File: config.mk
export PLATFORM = ihp-sg13g2
export DESIGN_NAME = next_pc_unit
export DESIGN_NICKNAME = d
export VERILOG_FILES = /design/src/rtl/nrisc_pc_pkg.sv /design/src/rtl/next_pc_unit_ras_stack.sv /design/src/rtl/next_pc_unit.sv
export SDC_FILE = /design/constraint.sdc
export NUM_CORES = 1
export LEC_CHECK = 0
export ABC_CLOCK_PERIOD_IN_PS = 2500
export BUFFER_PORTS_ARGS = -buffer_cell sg13g2_buf_4
export CAP_MARGIN = 5
export CORE_UTILIZATION = 62
export DETAILED_ROUTE_END_ITERATION = 10
export PLACE_DENSITY = 0.87
export SETUP_SLACK_MARGIN = 0.1
export SYNTH_ARGS = -nofsm -noshare
export SYNTH_HDL_FRONTEND = slang
export SYNTH_HIERARCHICAL = 1
export SYNTH_SLANG_ARGS = --single-unit
File: constraint.sdc
create_clock -name clk -period 2.5 [get_ports clk]
set_input_delay 0.125 -clock clk [delete_from_list [all_inputs] [get_ports clk]]
set_output_delay 0.125 -clock clk [all_outputs]
set_load 0.005 [all_outputs]
File: src/rtl/nrisc_pc_pkg.sv
// Shared next-PC definitions: source encoding and a width-limited wrapping adder.
// Purely combinational helpers; no state and no flow control.
package nrisc_pc_pkg;

  typedef enum logic [2:0] {
    SRC_SEQ,
    SRC_BR,
    SRC_JMP,
    SRC_CALL,
    SRC_RET
  } next_src_e;

  localparam int unsigned ADDR_MAX_W = 64;

  // Callers zero-extend operands and truncate the result back to their own width.
  function automatic logic [ADDR_MAX_W-1:0] wrap_add(
    input logic [ADDR_MAX_W-1:0] a,
    input logic [ADDR_MAX_W-1:0] b,
    input int unsigned           width
  );
    logic [ADDR_MAX_W-1:0] mask;
    mask = (width >= ADDR_MAX_W) ? '1 : ((ADDR_MAX_W'(1) << width) - ADDR_MAX_W'(1));
    return (a + b) & mask;
  endfunction

endpackage

File: src/rtl/next_pc_unit_ras_stack.sv
// Circular return-address stack: top pointer plus count, push overwrites oldest when full.
// Push/pop take effect on the next clk edge; top_data is a combinational read of the top entry.
module ras_stack #(
  parameter int unsigned WIDTH     = 8,
  parameter int unsigned RAS_DEPTH = 4
) (
  input  logic                         clk,
  input  logic                         rst,
  input  logic                         push,
  input  logic                         pop,
  input  logic [WIDTH-1:0]             push_data,
  output logic [WIDTH-1:0]             top_data,
  output logic [$clog2(RAS_DEPTH):0]   count,
  output logic                         full,
  output logic                         empty
);

  localparam int unsigned PTR_W = $clog2(RAS_DEPTH);
  localparam int unsigned CNT_W = PTR_W + 1;

  logic [WIDTH-1:0] mem_q [RAS_DEPTH];
  logic [PTR_W-1:0] top_ptr_q, top_ptr_d;
  logic [CNT_W-1:0] count_q, count_d;

  assign full     = (count_q == CNT_W'(RAS_DEPTH));
  assign empty    = (count_q == '0);
  assign count    = count_q;
  assign top_data = mem_q[top_ptr_q];

  // Pointer wraps naturally because RAS_DEPTH is a power of two.
  always_comb begin
    top_ptr_d = top_ptr_q;
    count_d   = count_q;
    if (push) begin
      top_ptr_d = top_ptr_q + PTR_W'(1);
      if (!full) count_d = count_q + CNT_W'(1);
    end else if (pop && !empty) begin
      top_ptr_d = top_ptr_q - PTR_W'(1);
      count_d   = count_q - CNT_W'(1);
    end
  end

  always_ff @(posedge clk or posedge rst) begin
    if (rst) begin
      top_ptr_q <= '0;
      count_q   <= '0;
    end else begin
      top_ptr_q <= top_ptr_d;
      count_q   <= count_d;
    end
  end

  always_ff @(posedge clk) begin
    if (push) mem_q[top_ptr_d] <= push_data;
  end

endmodule

File: src/rtl/next_pc_unit.sv
// Program counter with priority next-PC select (ret > call > jump > taken branch > seq) and RAS.
// New PC one clk edge after the select is sampled; stall holds PC, RAS and sticky flags.
module next_pc_unit #(
  parameter int unsigned       WIDTH     = 8,
  parameter int unsigned       RAS_DEPTH = 4,
  parameter logic [WIDTH-1:0]  RESET_PC  = '0
) (
  input  logic                        clk,
  input  logic                        rst,
  input  logic                        stall,
  input  logic                        jump,
  input  logic                        call,
  input  logic                        ret,
  input  logic                        branch,
  input  logic                        branch_taken,
  input  logic [WIDTH-1:0]            jump_target,
  input  logic [WIDTH-1:0]            branch_offset,
  output logic [WIDTH-1:0]            pc,
  output logic [WIDTH-1:0]            pc_plus1,
  output logic [$clog2(RAS_DEPTH):0]  ras_count,
  output logic                        ras_overflow,
  output logic                        ras_underflow
);

  import nrisc_pc_pkg::*;

  logic [WIDTH-1:0] pc_q, pc_d;
  logic             ovf_q, ovf_d;
  logic             unf_q, unf_d;
  logic [WIDTH-1:0] br_target;
  logic [WIDTH-1:0] ras_top;
  logic             ras_push, ras_pop, ras_full, ras_empty;
  next_src_e        src;

  assign pc            = pc_q;
  assign ras_overflow  = ovf_q;
  assign ras_underflow = unf_q;
  assign pc_plus1      = WIDTH'(wrap_add(ADDR_MAX_W'(pc_q), ADDR_MAX_W'(1), WIDTH));
  assign br_target     = WIDTH'(wrap_add(ADDR_MAX_W'(pc_q), ADDR_MAX_W'(branch_offset), WIDTH));

  always_comb begin
    src = SRC_SEQ;
    if (ret)                         src = SRC_RET;
    else if (call)                   src = SRC_CALL;
    else if (jump)                   src = SRC_JMP;
    else if (branch && branch_taken) src = SRC_BR;
  end

  always_comb begin
    pc_d     = pc_q;
    ovf_d    = ovf_q;
    unf_d    = unf_q;
    ras_push = 1'b0;
    ras_pop  = 1'b0;
    if (!stall) begin
      case (src)
        SRC_RET: begin
          // Return on an empty stack falls through sequentially and is flagged.
          if (ras_empty) begin
            pc_d  = pc_plus1;
            unf_d = 1'b1;
          end else begin
            pc_d    = ras_top;
            ras_pop = 1'b1;
          end
        end
        SRC_CALL: begin
          pc_d     = jump_target;
          ras_push = 1'b1;
          if (ras_full) ovf_d = 1'b1;
        end
        SRC_JMP: pc_d = jump_target;
        SRC_BR:  pc_d = br_target;
        default: pc_d = pc_plus1;
      endcase
    end
  end

  always_ff @(posedge clk or posedge rst) begin
    if (rst) begin
      pc_q  <= RESET_PC;
      ovf_q <= 1'b0;
      unf_q <= 1'b0;
    end else begin
      pc_q  <= pc_d;
      ovf_q <= ovf_d;
      unf_q <= unf_d;
    end
  end

  ras_stack #(
    .WIDTH     (WIDTH),
    .RAS_DEPTH (RAS_DEPTH)
  ) u_ras (
    .clk       (clk),
    .rst       (rst),
    .push      (ras_push),
    .pop       (ras_pop),
    .push_data (pc_plus1),
    .top_data  (ras_top),
    .count     (ras_count),
    .full      (ras_full),
    .empty     (ras_empty)
  );

endmodule

* Yosys cells after proc, flatten, opt, wreduce, memory -nomap -nowiden *
Memories as Yosys holds them, arrays and structs flattened.
Cells that the tools add are included.

cells by class
  mux-type cells = 18
  equality and inequality tests = 6
  reductions and logical operators = 9
  bitwise operators = 1
  add/subtract/negate cells = 6

operators by type and width
  operator                                                                count
  8-bit case mux with 3 select lines                                      1
  3-bit two-way mux                                                       4
  8-bit by 1-bit adder with 8-bit output (second input constant)          1
  8-bit adder                                                             1
  1-bit two-way mux                                                       8
  2-bit two-way mux                                                       4
  8-bit two-way mux                                                       1
  3-bit by 2-bit equality test with 1-bit output (second input constant)  2
  3-bit equality test (second input constant)                             2
  3-bit AND reduction                                                     2
  3-bit by 1-bit adder with 3-bit output (second input constant)          1
  3-bit by 1-bit equality test with 1-bit output (second input constant)  1
  3-bit logical NOT                                                       1
  3-bit by 1-bit subtractor with 3-bit output (second input constant)     1
  2-bit by 1-bit adder with 2-bit output (second input constant)          1
  1-bit logical AND                                                       2
  2-bit != test (second input constant)                                   1
  2-bit AND reduction                                                     1
  2-bit nonzero test                                                      1
  2-bit OR reduction                                                      1
  2-bit by 1-bit subtractor with 2-bit output (second input constant)     1
  1-bit logical NOT                                                       1
  1-bit NOT                                                               1

storage, ports and cells
  memories kept = 1
  RAM bits = 32
  input bits = 24
  word-level logic and storage cells = 46
  bits in registers = 15
  output and inout port bits = 21

memory list
  name         depth  bits a word  read ports  clocked after Yosys merged registers in  write ports  line                          text
  u_ras.mem_q  4      8            1           0                                        1            next_pc_unit_ras_stack.sv:21  logic [WIDTH-1:0] mem_q [RAS_DEPTH];

* Longest topological paths before layout *
Gate-level depths: netlist of run 1.

  depth after elaboration = 11
  depth in mapped cells = 10
  gate-level depth less buffers = 8

* By module *
Netlist of run 1, hierarchy kept.

by module, submodules not included
  module        area each (um2)  seq. area each (um2)  times used  cells an instance
  ras_stack     3,173.4          1,812.6               1           121
  next_pc_unit  1,944.8          489.9                 1           151

* Worst setup path after synthesis of run 1 *
Ideal clock, no wire load.

  path type = reg-to-reg
  from = reg pc_q[1] (netlist: pc[1])
  to = reg pc_q[7] (netlist: pc[7])
  data arrival time = 1,392 ps
  library setup time = 118 ps
  period minus slack after synthesis = 1,510 ps
  path buffers = 1
  stages on the path, launching flop included = 9
  slack = 990 ps
  data required time = 2,382 ps
  cells stage by stage = dfrbpq_1 -> buf_16 -> and4_2 -> nand4_1 -> xnor2_1 -> a221oi_1 -> nand3_1 -> a21o_1 -> and4_1

between the ends
  word-level cells in the longest chain between the ends = 3
  elaborated cells between the ends (all ways) = 4
  those cells by class = add/sub (2); mux (2)

RTL lines
  element                                     line                text
  start, declared                             next_pc_unit.sv:27  logic [WIDTH-1:0] pc_q, pc_d;
  start signal, assigned                      next_pc_unit.sv:85  pc_q <= pc_d;
  8-bit by 1-bit adder with 8-bit output (*)  nrisc_pc_pkg.sv:23  return (a + b) & mask;
  net pc_plus1[7]                             next_pc_unit.sv:19  output logic [WIDTH-1:0] pc_plus1,
  8-bit two-way mux                           next_pc_unit.sv:59  if (ras_empty) begin
  8-bit case mux with 3 select lines (*)      next_pc_unit.sv:56  case (src)

The timed path passes the listed nets; every way through them passes the cells marked *.
A chain may end at the register's enable or synchronous reset.

* Worst setup path after layout of run 1 *
  from = reg pc_q[3] (netlist: pc[3])
  to = reg pc_q[7] (netlist: pc[7])

between the ends
  word-level cells in the longest chain between the ends = 3
  elaborated cells between the ends (all ways) = 4
  those cells by class = add/sub (2); mux (2)

RTL lines
  element                                 line
  8-bit by 1-bit adder with 8-bit output  nrisc_pc_pkg.sv:23
  8-bit two-way mux                       next_pc_unit.sv:59
  8-bit case mux with 3 select lines (*)  next_pc_unit.sv:56

Mark *: on every way between the ends. The rest lies on a longest branch, timed or not.

==> run_results.csv, run 1 <==
group,metric,value,unit
power,p_comb_frac,0.369,
finish,area_growth,17.5,%
finish,nNetsFinal,386,
logic_synthesis,synthMuxAreaShare,0.173,
floorplan,io_pins,45,
finish,stdcell_count,361,
logic_synthesis,ys_ff_latch,47,
power,max-vdd-ir-drop,3830,uV
power,seq_power_share,0.535,
worst_setup_path,cp-start-kind,"flip-flop",
global_routing,grtUsagemetal4,0.00300,
hold_path,hold_start,"ret",
global_routing,gr-usage-all-layers,0.0818,
power,swShare,0.274,
finish,layout-drive-gt1-share,0.161,
floorplan,nWellTaps,0,
power,p_leak,153,nW
clock_tree,clk_latency,230,ps
global_routing,grt_max_degree,9,
logic_synthesis,synth_compound_area_frac,0.130,
hold_path,min_to,"ras_underflow",
sta,rsz0062_at_grt,"no",
finish,regArea,0.00230,sq mm
logic_synthesis,synth.avg_cell_area,18.8,sq um
worst_setup_path,reg2reg_to,"pc[7]",
worst_setup_path,cp.arrival,1830,ps
logic_synthesis,synthFlopType,"dfrbpq_1",
clock_tree,cts_resized,0,
global_routing,gr-total-overflow,0,
placed_design,place_congestion,0.452,
routing,drcViolationCount,0,
finish,nFillCells,333,
global_routing,antenna_found_initial,0,
global_routing,use_metal3,0.126,
global_routing,grt_pass1_vias,2361,
power,internal_power,2.22,mW
floorplan,coreArea,0.00785,sq mm
floorplan,die_h,126,microns
logic_synthesis,synth-xor-area-share,0.0397,
power,pwr_density_cell,508,mW/mm^2
placed_design,io_buffers,44,
sta,setup_viol,0,
placed_design,dp_hpwl,7.19,mm
sta,drv_fanout,0,
floorplan,rows,23,
routing,routedWlPerCell,25.1,microns
logic_synthesis,netlist_instances,272,
flow_run,max_cap_violations,0,
sta,skew,9.43,ps
placed_design,dp.cells,351,
worst_setup_path,critPathKind,"flip-flop to flip-flop",
power,p_clk_frac,0.097,
sta,period_share,0.686,
sta,clock.fmax,583,MHz
finish,final_common_cell,"buf_4",
finish,multi_input_area,0.00246,sq mm
clock_tree,cts_buffers,9,
sta,relSlewSlack,0.801,
clock_tree,clockRootBuffer,"buf_4",
hold_path,hp-class,"input pin to flip-flop",
floorplan,start_util,0.652,
finish,diodes,0,
logic_synthesis,synthSimpleGateAreaFrac,0.137,
clock_tree,cts_tree,"built",
worst_setup_path,rr_startpoint,"pc[3]",
worst_setup_path,critPathMaxFanout,6,
finish,layout_common_cells,"buf_4 (53), dfrbpq_1 (47), mux2_1 (32), tiehi (32), inv_1 (23)",
clock_tree,postCtsSetupBuffers,0,
hold_path,hold_depth,3,
worst_setup_path,reg2reg_setup_slack,790,ps
routing,ant_nets,0,
routing,drt_iter0_drc,172,
sta,tns,0,ps
logic_synthesis,ys_types,35,
clock_tree,cts.hold.buffers_added,0,
sta,final_hold_viol_count,0,
routing,routed_via_density,6.45,
worst_setup_path,reg2regPathDepth,7,
worst_setup_path,worstPathRequired,2620,ps
floorplan,dieArea,0.0158,sq mm
routing,drt-total-wl,9.08,mm
status,status,"finished clean",
clock_tree,htreeDepth,3,
global_routing,top_usage_layer,"Metal2",
sta,period_minus_slack,1710,ps
logic_synthesis,synth_comb_area_leader,"multiplexers",
floorplan,die_w,126,microns
logic_synthesis,netlist_area,0.00512,sq mm
routing,vias,2328,
worst_setup_path,crit_path_end_kind,"flip-flop",
clock_tree,cts.sinks,47,
routing,firstDrtPassIters,5,
global_routing,grt_pass1_wl,14.6,mm
clock_tree,cts.clk_slew.worst_paths,50,ps
sta,slew_viol_final,0,
logic_synthesis,yosysSeqAreaShare,0.450,
power,switching_power,837,uW
clock_tree,cts_max_path_buffers,2,
global_routing,grt_use_metal2,0.209,
sta,worst_pin_slew,498,ps
logic_synthesis,yosys_warnings,4,
-- flip-flops by register name, indices dropped and copies added (netlist names) --
name             flops
ras_underflow        1
u_ras/top_ptr_q      2
u_ras/count          3
ras_overflow         1
pc                   8
u_ras/mem_q         32
-- final cells by class --
cell class / count / area share
clock buffers: 9 / 0.0217
flip-flops and latches: 47 / 0.383
clock inverters: 1 / 0.000905
tie cells: 32 / 0.0386
multi-input cells: 188 / 0.408
inverters: 22 / 0.0199
repair buffers: 62 / 0.128
-- power by group through the flow --
stage	logic [mW]	clock network [mW]	registers, mW
after floorplan	0.845	0	1.59
after global placement	1.10	0	1.64
after detailed placement	1.12	0	1.65
after CTS	1.14	0.303	1.63
after global routing	1.24	0.327	1.66
final	1.13	0.295	1.63
-- stage by stage --
stage	hold slack [ps]	setup slack (ps)	util	instance area, sq um	power (mW)
finish	118	786	0.767	6020	3.06
CTS	107	795	0.767	6020	3.07
detailed placement	281	842	0.750	5880	2.77
global placement	280	954	0.750	5880	2.74
global route	120	659	0.767	6020	3.23
floorplan	243	990	-	5340	2.44
-- per-layer routing --
metal   routed length (microns)  vias to the layer above
Metal1                        -                     1178
Metal2                     4590                     1077
Metal3                     4020                       71
Metal4                      459                        2
Metal5                        8                        -
-- cell usage after synthesis, types with 2 or more instances --
master / number / area share
or2_1: 2 / 0.0035
a22oi_1: 7 / 0.015
a21o_1: 13 / 0.032
nor2_1: 10 / 0.014
mux4_1: 8 / 0.060
inv_1: 22 / 0.023
nand2b_1: 3 / 0.0053
nor3_1: 7 / 0.012
xnor2_1: 11 / 0.031
nand3b_1: 5 / 0.012
dfrbpq_1: 47 / 0.45
xor2_1: 3 / 0.0085
and2_1: 4 / 0.0071
mux2_1: 32 / 0.11
buf_2: 4 / 0.0071
buf_16: 2 / 0.018
buf_8: 2 / 0.0092
o21ai_1: 15 / 0.027
nor2b_1: 2 / 0.0035
a21oi_1: 11 / 0.019
buf_1: 4 / 0.0057
a221oi_1: 13 / 0.037
nand3_1: 9 / 0.016
nand2_1: 16 / 0.023
buf_4: 2 / 0.0057
nor2_2: 2 / 0.0043
nand4_1: 8 / 0.017
-- worst max-delay path, stage by stage, from the launching register on --
cell	delay [ps]
dfrbpq_1	250
and4_2	250
nand4_1	160
xnor2_1	230
a221oi_1	350
nand3_1	150
a21o_1	140
and4_1	80
-- worst max path at each step --
stage,to,slack [ps],start,cells after the start
detailed placement,pc[7],840,pc[3],7
finish,pc[7],790,pc[3],7
global placement,pc[7],950,pc[3],7
global route,pc[7],660,pc[3],7
floorplan,pc[7],990,pc[1],8
CTS,pc[7],790,pc[3],7
-- kinds of logic after synthesis --
group	after synthesis
flops	47
xor+xnor	14
simple gates	75
compound gates	59
other cells	1
buf+inv	36
mux	40
No activity file was read; power rests on OpenSTA's default activity.
==> run 2, diff against run 1 <==
- ABC_CLOCK_PERIOD_IN_PS: 2500 -> 1620
- CORE_UTILIZATION: 62 -> 58
- PLACE_DENSITY: 0.87 -> 0.82
- clock period: 2.5 -> 1.62 ns (I/O delays scaled with it)
==> run_results.csv, run 2 (synthesis results as in run 1) <==
group,metric,value,unit
clock_tree,cts.clk_slew.worst_paths,50,ps
global_routing,antenna_found_initial,0,
sta,rsz0062_at_grt,"no",
finish,diodes,0,
worst_setup_path,worstSetupEndpoint,"pc[7]",
floorplan,dieArea,0.0166,sq mm
clock_tree,clockRootBuffer,"buf_4",
floorplan,io_pins,45,
worst_setup_path,cp.arrival,1550,ps
routing,ant_nets,0,
finish,area_growth,19.7,%
finish,postLayoutCellArea,0.00613,sq mm
routing,routed_via_density,6.21,
sta,worst_pin_slew,354,ps
flow_run,max_cap_violations,0,
global_routing,grt_pass1_vias,2375,
sta,period_share,0.880,
finish,layout-drive-gt1-share,0.174,
floorplan,die_w,129,microns
placed_design,place_congestion,0.452,
power,seq_power_share,0.527,
worst_setup_path,crit_start,"pc[1]",
global_routing,gr-usage-all-layers,0.0832,
routing,drt_iter0_drc,177,
worst_setup_path,crit_path_end_kind,"flip-flop",
power,switching_power,1.35,mW
sta,drv_fanout,0,
worst_setup_path,worst_path_max_delay_cell,"dfrbpq_1",
floorplan,die_h,129,microns
global_routing,grt_pass1_wl,15.2,mm
power,p_leak,190,nW
power,design_power_total,4.82,mW
worst_setup_path,critPathKind,"flip-flop to flip-flop",
floorplan,coreArea,0.00849,sq mm
floorplan,start_util,0.603,
sta,clock.fmax,702,MHz
worst_setup_path,path_cells,"and4_2 > nand4_1 > xnor2_1 > a221oi_1 > buf_2 > buf_2 > nand4_1 > and4_1",
worst_setup_path,reg2reg_setup_slack,200,ps
power,pwr_density_cell,786,mW/mm^2
finish,largest_reg_flops,32,
global_routing,gr-total-overflow,0,
power,swShare,0.279,
hold_path,hp-class,"input pin to flip-flop",
finish,regMostFlops,"u_ras/mem_q",
sta,setup_viol,0,
finish,final_common_cell,"buf_4",
sta,slew_viol_final,0,
finish,nNetsFinal,399,
clock_tree,cts.sinks,47,
routing,firstDrtPassIters,4,
routing,routedWlPerCell,25.7,microns
finish,fin_util,0.722,
worst_setup_path,reg2reg_to,"pc[7]",
power,p_comb_frac,0.377,
clock_tree,cts_max_path_buffers,2,
sta,tns,0,ps
clock_tree,cts_tree,"built",
worst_setup_path,max_stage_delay,250,ps
sta,final_hold_viol_count,0,
worst_setup_path,reg2regPathDepth,8,
routing,drt-total-wl,9.60,mm
worst_setup_path,critPathMaxFanout,5,
sta,relSlewSlack,0.859,
worst_setup_path,cp-start-kind,"flip-flop",
status,status,"finished clean",
sta,skew,7.02,ps
routing,vias,2322,
floorplan,rows,24,
global_routing,grt_max_degree,9,
power,internal_power,3.47,mW
placed_design,dp.cells,360,
worst_setup_path,worstPathRequired,1740,ps
clock_tree,clk_latency,230,ps
floorplan,nWellTaps,0,
placed_design,io_buffers,44,
clock_tree,htreeDepth,3,
worst_setup_path,rr_startpoint,"pc[1]",
power,max-vdd-ir-drop,5450,uV
power,p_clk_frac,0.096,
placed_design,place_area,0.00595,sq mm
placed_design,dp_hpwl,7.66,mm
routing,drcViolationCount,0,
sta,period_minus_slack,1420,ps
finish,stdcell_count,374,
finish,layout_common_cells,"buf_4 (53), dfrbpq_1 (46), mux2_1 (32), tiehi (32), buf_1 (26)",
clock_tree,cts_buffers,9,
run 2: cell count changes in the layout (fill, tap and decap cells not counted), sizes merged:
cell | before | now
buf | 71 | 84
run 2: timing repair:
item / CTS / global route
endpoints found under the setup margin: 1 / 16
pin swaps: 1 / 3
resized for setup: 0 / 3
hold buffers: 0 / 0
setup buffers: 1 / 3
run 2: worst min path at each step:
stage / endpoint / start / slack, ps / depth (start not counted)
3_3_place_gp: ras_overflow / ras_overflow / 280 / 1
2_1_floorplan: ras_underflow / ret / 200 / 2
4_1_cts: ras_underflow / ret / 50 / 3
6_report: ras_underflow / ret / 60 / 3
3_5_place_dp: ras_underflow / ras_underflow / 280 / 2
5_1_grt: ras_overflow / rst / 60 / 2
run 2: metal layers:
layer | wire, microns | vias up | part of all wire | global-route usage
Metal1 | - | 1209 | - | -
Metal2 | 5310 | 1063 | 0.55 | 0.225
Metal3 | 3970 | 50 | 0.41 | 0.120
Metal4 | 317 | 0 | 0.033 | 0
Metal5 | 0 | - | 0 | 0
run 2: power groups by stage:
stage	combinational, mW	clock (mW)	sequential [mW]
3_3_place_gp	1.73	0	2.54
6_report	1.82	0.463	2.54
4_1_cts	1.80	0.467	2.54
2_1_floorplan	1.30	0	2.46
3_5_place_dp	1.78	0	2.56
5_1_grt	1.98	0.510	2.59
run 2: stage by stage:
step           setup WS (ps)  hold WS (ps)
2_1_floorplan            110           199
3_3_place_gp             138           280
3_5_place_dp            71.4           285
4_1_cts                  113          50.8
5_1_grt                 91.0          58.0
6_report                 195          62.7
run 2: cell type report:
type / count / area [sq um]
tie: 32 / 232
clock buffer: 9 / 131
inverter: 22 / 120
timing repair buffer: 75 / 873
sequential: 47 / 2300
clock inverter: 1 / 5.44
multi-input combinational: 188 / 2460
fill: 375 / 2360
run 2: worst max-delay path, delay by kind of cell, from the launching register on:
kind / cells / cell delay [ps]
and+or+nand+nor: 4 / 590
DFF: 1 / 250
buffers and inverters: 2 / 200
xor gates and xnor gates: 1 / 140
AOI/OAI and AO/OA: 1 / 140
